**src/rtl/dice_roll_engine.sv**
```systemverilog
// dice_roll_engine
// Rolls NUM_DICE dice. Each die that is not held gets a value in 1..FACES.
// Each turn allows up to MAX_ROLLS rolls.
// The random source is a 32-bit Fibonacci LFSR (taps 32,22,2,1) that shifts
// on every cycle. The first accepted roll after reset mixes a free-running
// cycle counter into the LFSR, so results depend on when the player presses.
// Dice are resolved one per cycle. A candidate that falls outside 1..FACES
// is retried. On the eighth attempt for the same die, the candidate is folded
// with a modulo instead, which bounds the roll latency.
// Optional build macro: DICE_ANIM_EN. When it is defined, unresolved dice
// show a changing random face while the roll is in progress.
//
// state  | meaning
// -------+---------------------------------------------------------------
// S_IDLE | waiting for roll_req / new_turn
// S_ROLL | resolving one die index per cycle, retrying out-of-range draws
// S_DONE | one-cycle completion pulse on done

module dice_roll_engine #(
  parameter int          NUM_DICE  = 5,
  parameter int          FACES     = 6,
  parameter int          MAX_ROLLS = 3,
  parameter logic [31:0] SEED      = 32'hACE1
) (
  input  logic                  clk,
  input  logic                  reset_n,
  input  logic                  roll_req,
  input  logic                  new_turn,
  input  logic [NUM_DICE-1:0]   hold_mask,
  output logic [3*NUM_DICE-1:0] dice_flat,
  output logic                  busy,
  output logic                  done,
  output logic                  roll_reject,
  output logic [2:0]            rolls_left
);

  localparam logic [2:0]          LP_FACES     = 3'(FACES);
  localparam logic [2:0]          LP_MAX_ROLLS = 3'(MAX_ROLLS);
  localparam logic [2:0]          LP_LAST_IDX  = 3'(NUM_DICE - 1);
  localparam logic [2:0]          LP_MAX_RETRY = 3'd7;
  localparam logic [NUM_DICE-1:0] LP_ALL_HELD  = '1;

  typedef enum logic [1:0] {
    S_IDLE = 2'd0,
    S_ROLL = 2'd1,
    S_DONE = 2'd2
  } state_t;

  state_t                r_state;
  state_t                w_state_nxt;
  logic [31:0]           r_lfsr;
  logic [31:0]           r_cnt;
  logic                  r_seeded;
  logic [2:0]            r_idx;
  logic [2:0]            r_retry;
  logic [NUM_DICE-1:0]   r_hold;
  logic [2:0]            r_rolls_left;
  logic                  r_reject;
  logic [2:0]            r_dice [NUM_DICE];

  logic                  w_lfsr_fb;
  logic [31:0]           w_lfsr_shift;
  logic [31:0]           w_lfsr_mix;
  logic [2:0]            w_cand;
  logic                  w_cand_ok;
  logic [2:0]            w_cand_mod;
  logic [2:0]            w_die_val;
  logic                  w_held;
  logic                  w_accept;
  logic                  w_reject;
  logic                  w_reload;
  logic                  w_advance;

  assign w_lfsr_fb    = r_lfsr[31] ^ r_lfsr[21] ^ r_lfsr[1] ^ r_lfsr[0];
  assign w_lfsr_shift = {r_lfsr[30:0], w_lfsr_fb};
  assign w_lfsr_mix   = r_lfsr ^ r_cnt;

  assign w_cand     = r_lfsr[2:0];
  assign w_cand_ok  = (w_cand < LP_FACES);
  assign w_cand_mod = 3'({29'd0, w_cand} % 32'(FACES));
  assign w_die_val  = (w_cand_ok ? w_cand : w_cand_mod) + 3'd1;
  assign w_held     = r_hold[r_idx];

`ifdef DICE_ANIM_EN
  logic [2:0] w_anim;
  assign w_anim = 3'({29'd0, r_lfsr[5:3]} % 32'(FACES)) + 3'd1;
`endif

  // Random source: LFSR with a one-time entropy mix on the first accepted roll.
  // An all-zero state would lock the LFSR, so SEED is loaded in its place.
  always_ff @(posedge clk or negedge reset_n) begin
    if (!reset_n) begin
      r_lfsr   <= SEED;
      r_cnt    <= 32'd0;
      r_seeded <= 1'b0;
    end else begin
      r_cnt <= r_cnt + 32'd1;
      if (w_accept && !r_seeded) begin
        r_seeded <= 1'b1;
        r_lfsr   <= (w_lfsr_mix == 32'd0) ? SEED : w_lfsr_mix;
      end else if (r_lfsr == 32'd0) begin
        r_lfsr <= SEED;
      end else begin
        r_lfsr <= w_lfsr_shift;
      end
    end
  end

  // FSM state register.
  always_ff @(posedge clk or negedge reset_n) begin
    if (!reset_n) begin
      r_state <= S_IDLE;
    end else begin
      r_state <= w_state_nxt;
    end
  end

  // Next-state logic and request arbitration. new_turn wins over roll_req in IDLE.
  always_comb begin
    w_state_nxt = r_state;
    w_accept    = 1'b0;
    w_reject    = 1'b0;
    w_reload    = 1'b0;
    w_advance   = 1'b0;
    unique case (r_state)
      S_IDLE: begin
        if (new_turn) begin
          w_reload = 1'b1;
          w_reject = roll_req;
        end else if (roll_req) begin
          if ((r_rolls_left != 3'd0) && (hold_mask != LP_ALL_HELD)) begin
            w_accept    = 1'b1;
            w_state_nxt = S_ROLL;
          end else begin
            w_reject = 1'b1;
          end
        end
      end
      S_ROLL: begin
        w_reject = roll_req;
        if (w_held || w_cand_ok || (r_retry == LP_MAX_RETRY)) begin
          w_advance = 1'b1;
          if (r_idx == LP_LAST_IDX) begin
            w_state_nxt = S_DONE;
          end
        end
      end
      S_DONE: begin
        w_reject    = roll_req;
        w_state_nxt = S_IDLE;
      end
      default: begin
        w_state_nxt = S_IDLE;
      end
    endcase
  end

  // Roll bookkeeping: latched hold mask, die index, retry count, turn budget.
  always_ff @(posedge clk or negedge reset_n) begin
    if (!reset_n) begin
      r_idx        <= 3'd0;
      r_retry      <= 3'd0;
      r_hold       <= '0;
      r_rolls_left <= LP_MAX_ROLLS;
      r_reject     <= 1'b0;
    end else begin
      r_reject <= w_reject;
      if (w_reload) begin
        r_rolls_left <= LP_MAX_ROLLS;
      end else if (w_accept) begin
        r_rolls_left <= r_rolls_left - 3'd1;
      end
      if (w_accept) begin
        r_hold  <= hold_mask;
        r_idx   <= 3'd0;
        r_retry <= 3'd0;
      end else if (r_state == S_ROLL) begin
        if (w_advance) begin
          r_idx   <= r_idx + 3'd1;
          r_retry <= 3'd0;
        end else begin
          r_retry <= r_retry + 3'd1;
        end
      end
    end
  end

  // Die value registers. Only the current index can resolve. In the animated
  // build, the current die and the dice after it that are not held show a
  // changing random face until they resolve.
  always_ff @(posedge clk or negedge reset_n) begin
    if (!reset_n) begin
      for (int i = 0; i < NUM_DICE; i++) begin
        r_dice[i] <= 3'd1;
      end
    end else if (r_state == S_ROLL) begin
      for (int i = 0; i < NUM_DICE; i++) begin
        if (3'(i) == r_idx) begin
          if (w_advance && !w_held) begin
            r_dice[i] <= w_die_val;
          end
`ifdef DICE_ANIM_EN
          else if (!w_held) begin
            r_dice[i] <= w_anim;
          end
        end else if ((3'(i) > r_idx) && !r_hold[i]) begin
          r_dice[i] <= w_anim;
`endif
        end
      end
    end
  end

  // Output packing.
  for (genvar g = 0; g < NUM_DICE; g++) begin : g_flat
    assign dice_flat[3*g +: 3] = r_dice[g];
  end

  assign busy        = (r_state != S_IDLE);
  assign done        = (r_state == S_DONE);
  assign roll_reject = r_reject;
  assign rolls_left  = r_rolls_left;

endmodule

```
**config.mk**
```make
export PLATFORM = ihp-sg13g2
export DESIGN_NAME = dice_roll_engine
export DESIGN_NICKNAME = d
export VERILOG_FILES = /design/src/rtl/dice_roll_engine.sv
export SDC_FILE = /design/constraint.sdc
export NUM_CORES = 1
export LEC_CHECK = 0
export BUFFER_PORTS_ARGS = -buffer_cell sg13g2_buf_4
export CELL_PAD_IN_SITES_DETAIL_PLACEMENT = 1
export CELL_PAD_IN_SITES_GLOBAL_PLACEMENT = 1
export CORE_ASPECT_RATIO = 1.25
export CORE_MARGIN = 25
export CORE_UTILIZATION = 50
export CTS_BUF_LIST = sg13g2_buf_4 sg13g2_buf_8 sg13g2_buf_16
export DETAILED_ROUTE_END_ITERATION = 8
export PLACE_DENSITY = 0.89
export SLEW_MARGIN = 20
export SYNTH_ARGS = -nofsm -noshare
export SYNTH_HDL_FRONTEND = slang
export SYNTH_SLANG_ARGS = --single-unit
```
**constraint.sdc**
```tcl
create_clock -name clk -period 1.9 [get_ports clk]
set_clock_uncertainty 0.05 [all_clocks]
set_input_delay 0.19 -clock clk [delete_from_list [all_inputs] [get_ports clk]]
set_output_delay 0.19 -clock clk [all_outputs]
set_load 0.01 [all_outputs]
```
# Word-level counts from Yosys, hierarchy flattened
# Index checks and enable logic that the tools add are counted.
[totals]
elab_cells = 96
inputBits = 9
regBits = 97
[classes]
n_eq_ne = 14
muxes = 32
bitwise = 4
n_div = 1
reduce_logical = 24
n_addsub = 5
order_cmp = 2
[op_table]
columns = ["operator", "n"]
rows = [
  ["32-bit two-way mux", 3],
  ["32-bit logical NOT", 2],
  ["32-bit by 1-bit adder with 32-bit output (second input constant)", 1],
  ["3-bit by 3-bit modulo with 32-bit output (second input constant)", 1],
  ["32-bit XOR", 1],
  ["3-bit two-way mux", 9],
  ["3-bit AND reduction", 5],
  ["1-bit two-way mux", 12],
  ["2-bit two-way mux", 5],
  ["2-bit inequality test (second input constant)", 5],
  ["3-bit by 1-bit adder with 3-bit output (second input constant)", 3],
  ["2-bit nonzero test", 4],
  ["2-bit by 3-bit equality test with 1-bit output (first input constant)", 2],
  ["3-bit equality test (second input constant)", 2],
  ["5-bit inequality test (second input constant)", 1],
  ["5-bit AND reduction", 1],
  ["3-bit by 4-bit less-than comparator with 1-bit output (second input constant)", 1],
  ["2-bit case mux with 2 select lines", 1],
  ["1-bit binary-select mux with 3-bit select", 1],
  ["1-bit by 3-bit equality test with 1-bit output (first input constant)", 1],
  ["3-bit equality test (first input constant)", 1],
  ["1-bit logical AND", 3],
  ["3-bit logical NOT", 1],
  ["3-bit less-than comparator (second input constant)", 1],
  ["11 further kinds", 15],
]

# Depth between registers and ports, before layout
[logic_depth]
depth_word = 9
mapped_depth = 8
depth_no_buf = 5

# Least setup slack after synthesis
# No wires, ideal clock.
[synth_timing]
kind = "reg2reg"
startpoint = "register r_cnt[0]"
endpoint = "register r_cnt[27]"
setup_slack_ns = 0.456
period_less_slack_ns = 1.444
stages_incl_launch_ff = 8
t_arrival_ns = 1.271
setup_ns = 0.123
path_cell_list = "dfrbpq_1 buf_16 nand4_1 nor4_2 and4_1 buf_8 and4_1 xor2_1"
[synth_between]
elab_chain_len = 1
[synth_rtl]
columns = ["element", "line_no", "rtl"]
rows = [
  ["start: declaration", "52", "logic [31:0] r_cnt;"],
  ["start signal: assignment", "97", "r_cnt <= r_cnt + 32'd1;"],
  ["32-bit by 1-bit adder with 32-bit output", "97", ""],
]
# Every way passes these cells.
# A chain may end at the register's enable or synchronous reset.

# Worst setup path after layout
[layout_timing]
startpoint = "register r_cnt[18]"
endpoint = "register r_lfsr[5]"
[layout_between]
elab_chain_len = 4
[layout_rtl]
columns = ["element", "line_no", "rtl"]
rows = [
  ["32-bit XOR", "76", "assign w_lfsr_mix = r_lfsr ^ r_cnt;"],
  ["32-bit logical NOT", "100", "r_lfsr <= (w_lfsr_mix == 32'd0) ? SEED : w_lfsr_mix;"],
  ["32-bit two-way mux", "100", ""],
  ["32-bit two-way mux", "98", "if (w_accept && !r_seeded) begin"],
  ["end signal: assignment", "100", ""],
  ["end signal: assignment", "104", "r_lfsr <= w_lfsr_shift;"],
  ["end: declaration", "51", "logic [31:0] r_lfsr;"],
]
# Every way passes these cells.

==> flow_metrics.env <==
export IMPL_outcome="finished, violations left"
export IMPL_violated_checks="max-fanout violations"
export IMPL_final_core_util_pct=58.8
export IMPL_clock_sink_count=97
export IMPL_grt_first_pass_wirelength_mm=29.3
export IMPL_slew_violations=0
export IMPL_final_layout_size_suffix_gt1_share_pct=10.3
export IMPL_grt_use_metal3_pct=9.60
export IMPL_initial_utilization_pct=51.1
export IMPL_synthesis_area_per_instance_um2=19.6
export IMPL_power_static_leakage_uw=0.445
export IMPL_yosysSeqAreaShare_pct=56.0
export IMPL_die_width_um=167
export IMPL_finalCritPeriodShare_pct=89.9
export IMPL_crit_required_ns=2.02
export IMPL_num_nets_final=501
export IMPL_clkTransAtPathRegs_ns=0.03
export IMPL_finalHoldWorstSlack_ns=0.0241
export IMPL_period_needed_ns=1.71
export IMPL_port_buffers=29
export IMPL_dr_first_iter_drc_count=383
export IMPL_grt_metal2_usage_pct=23.9
export IMPL_routability_congestion=0.493
export IMPL_insertedDiodeCount=0
export IMPL_crit_path_start_kind="flop"
export IMPL_cts_inserted_buffers=17
export IMPL_top_usage_layer="Metal2"
export IMPL_postCtsSetupBuffers=0
export IMPL_report_final_setup_viol=0
export IMPL_setup_total_negative_slack_ns=0
export IMPL_timing_critical_path_to_type="flop"
export IMPL_route_vias_total=3716
export IMPL_final_hold_viol_count=0
export IMPL_timing_critical_path_cells="xnor2_1 -> nand4_1 -> nor4_2 -> a21oi_1 -> a21o_1"
export IMPL_grt_start_max_net_pins=17
export IMPL_route_detailed_wl_per_inst_um=38.1
export IMPL_synth_cell_area_um2=8480
export IMPL_tritoncts="built"
export IMPL_core_region_area_um2=16600
export IMPL_dpl_wire_length_mm=13.1
export IMPL_routed_via_density=7.36
export IMPL_overflow=0
export IMPL_number_of_levels_the_h_tree_was_split_into=4
export IMPL_ctsRootBufferMaster="buf_8"
export IMPL_die_span_in_y_um=196
export IMPL_grt_pass1_vias=3726
export IMPL_tapcell_inserted=0
export IMPL_postSynth_topFlopCell="dfrbpq_1"
export IMPL_gr_usage_metal4_pct=0.570
export IMPL_post_synth_num_cell_types=29
export IMPL_crit_path_max_incr_delay_ns=0.38
export IMPL_floorplan_die_area_um2=32600
export IMPL_pins_over_their_fanout_limit=1
export IMPL_drc=0
export IMPL_grt_setup_unrepaired="false"
export IMPL_synth_cells=433
export IMPL_timing_max_cap_violations=0
export IMPL_groute_usage_overall_pct=8.07
export IMPL_power_density_nw_per_um2=619
export IMPL_io_pin_count=30
export IMPL_clock_tree_buffer_depth=2
export IMPL_antenna_found_initial=0
export IMPL_hp_class="in2reg"
export IMPL_postRouteAntennaNets=0
export IMPL_syn_nets=442
export IMPL_power_ir_vdd_worst_mv=7.69
export IMPL_max_slew_margin_pct=83.5
export IMPL_worst_ep_arrival_time_ns=1.83
export IMPL_synth_seq_cells=97
export IMPL_worst_path_max_fanout=7
export IMPL_yosys_warnings=1
export IMPL_criticalPathCategory="reg2reg"
export IMPL_synthToLayoutAreaGrowth_pct=15.1
export IMPL_worst_skew_pair_late_latency_ns=0.30
export IMPL_tightestPinTransition_ns=0.413
export IMPL_timing_critical_path_slowest_stage_cell="nor4_2"
export IMPL_fmax_mhz=586
export IMPL_filler_cell_count=992
export IMPL_drt_pre_antenna_iters=5
export IMPL_rows=38
export IMPL_route_final_wire_length_mm=19.2
-- final cells by class --
type	count	area [um^2]	area share [%]
inverters	21	114	1.17
flip-flops and latches	97	4750	48.7
repair buffers	64	686	7.02
multi-input cells	291	3380	34.6
clock buffers	17	749	7.67
clock inverters	15	81.6	0.836
-- cell families after synthesis --
| family | Yosys count | synth area share [%] |
|---|---|---|
| AND/OR/NAND/NOR | 151 | 17.2 |
| flip-flops | 97 | 56.0 |
| XOR/XNOR | 69 | 11.8 |
| AO/OA/AOI/OAI | 50 | 6.16 |
| buffers and inverters | 45 | 4.13 |
| multiplexers | 21 | 4.73 |
-- repair_timing --
action,in CTS,in global routing
hold buffers,0,1
hold endpoints to repair,0,1
resized for setup,0,0
-- cells in the mapped netlist, types with 2 or more instances --
cell type | instances | area (um^2)
a21o_1 | 9 | 114
a21oi_1 | 9 | 81.6
a221oi_1 | 6 | 87.1
a22oi_1 | 2 | 21.7
and2_1 | 11 | 99.8
and3_1 | 5 | 63.5
and4_1 | 7 | 102
buf_1 | 18 | 131
buf_2 | 4 | 36.3
dfrbpq_1 | 97 | 4750
inv_1 | 21 | 114
mux2_1 | 20 | 363
nand2_1 | 39 | 283
nand2b_1 | 8 | 72.6
nand3_1 | 18 | 163
nand4_1 | 25 | 272
nor2_1 | 12 | 87.1
nor2b_1 | 4 | 36.3
nor3_1 | 8 | 72.6
nor4_1 | 6 | 65.3
nor4_2 | 5 | 109
o21ai_1 | 24 | 218
or2_1 | 2 | 18.1
xnor2_1 | 54 | 784
xor2_1 | 15 | 218
-- final timing paths --
check | startpoint | endpoint | slack (ns) | depth (start not counted)
min in group asynchronous | reset_n | r_lfsr[23] | 0.18 | 2
min | roll_req | roll_reject | 0.02 | 3
max | r_cnt[18] | r_lfsr[5] | 0.19 | 5
max reg2reg | r_cnt[18] | r_lfsr[5] | 0.19 | 5
min reg2reg | dice_flat[12] | dice_flat[12] | 0.26 | 2
max in group asynchronous | reset_n | r_lfsr[13] | 1.10 | 4
-- power by group --
| group | switching (uW) | total, uW | internal (uW) |
|---|---|---|---|
| clock | 650 | 1930 | 1280 |
| sequential | 158 | 3280 | 3120 |
| combinational | 398 | 832 | 434 |
| total | 1210 | 6040 | 4840 |
-- flip-flops by register name, indices dropped and copies added (netlist names), 2 cells and up --
signal and cells:
r_retry 3, r_cnt 32, dice_flat 15, r_idx 3, r_hold 5, r_lfsr 32
rolls_left 3, r_state 2
-- routing by layer --
metal | share of wire [%] | wire (um)
Metal2 | 59 | 11300
Metal3 | 35 | 6760
Metal4 | 5.9 | 1140
Metal5 | 0 | 0
-- stage by stage --
step / setup slack, ns / std cells / total power [uW] / instance area (um^2)
floorplan: 0.456 / 433 / 3670 / 8480
global placement: 0.355 / 472 / 4020 / 8920
detailed placement: 0.270 / 472 / 4090 / 8920
CTS: 0.230 / 504 / 6070 / 9750
global route: 0.0775 / 505 / 6230 / 9770
finish: 0.192 / 505 / 6040 / 9770
-- cell usage in the layout (no fill, tap or decap) --
cell           count
a21o_1             9
a21oi_1            9
a221oi_1           6
a22oi_1            2
and2_1            11
and3_1             5
and4_1             7
buf_1             33
buf_16            16
buf_2              1
buf_4             29
buf_8              1
dfrbpq_1          97
dlygate4sd3_1      1
inv_1             36
mux2_1            20
mux4_1             1
nand2_1           39
nand2b_1           8
nand3_1           18
nand4_1           25
nor2_1            12
nor2b_1            4
nor3_1             8
nor4_1             6
nor4_2             5
o21ai_1           24
or2_1              2
or3_1              1
xnor2_1           54
xor2_1            15
-- worst max-delay path, delay by kind of cell (launching register included) --
| kind | cells | cell delay (ns) |
|---|---|---|
| AO/OA/AOI/OAI | 2 | 0.44 |
| XOR/XNOR | 1 | 0.22 |
| flip-flops | 1 | 0.28 |
| AND/OR/NAND/NOR | 2 | 0.60 |
(Power assumes the default switching activity.)
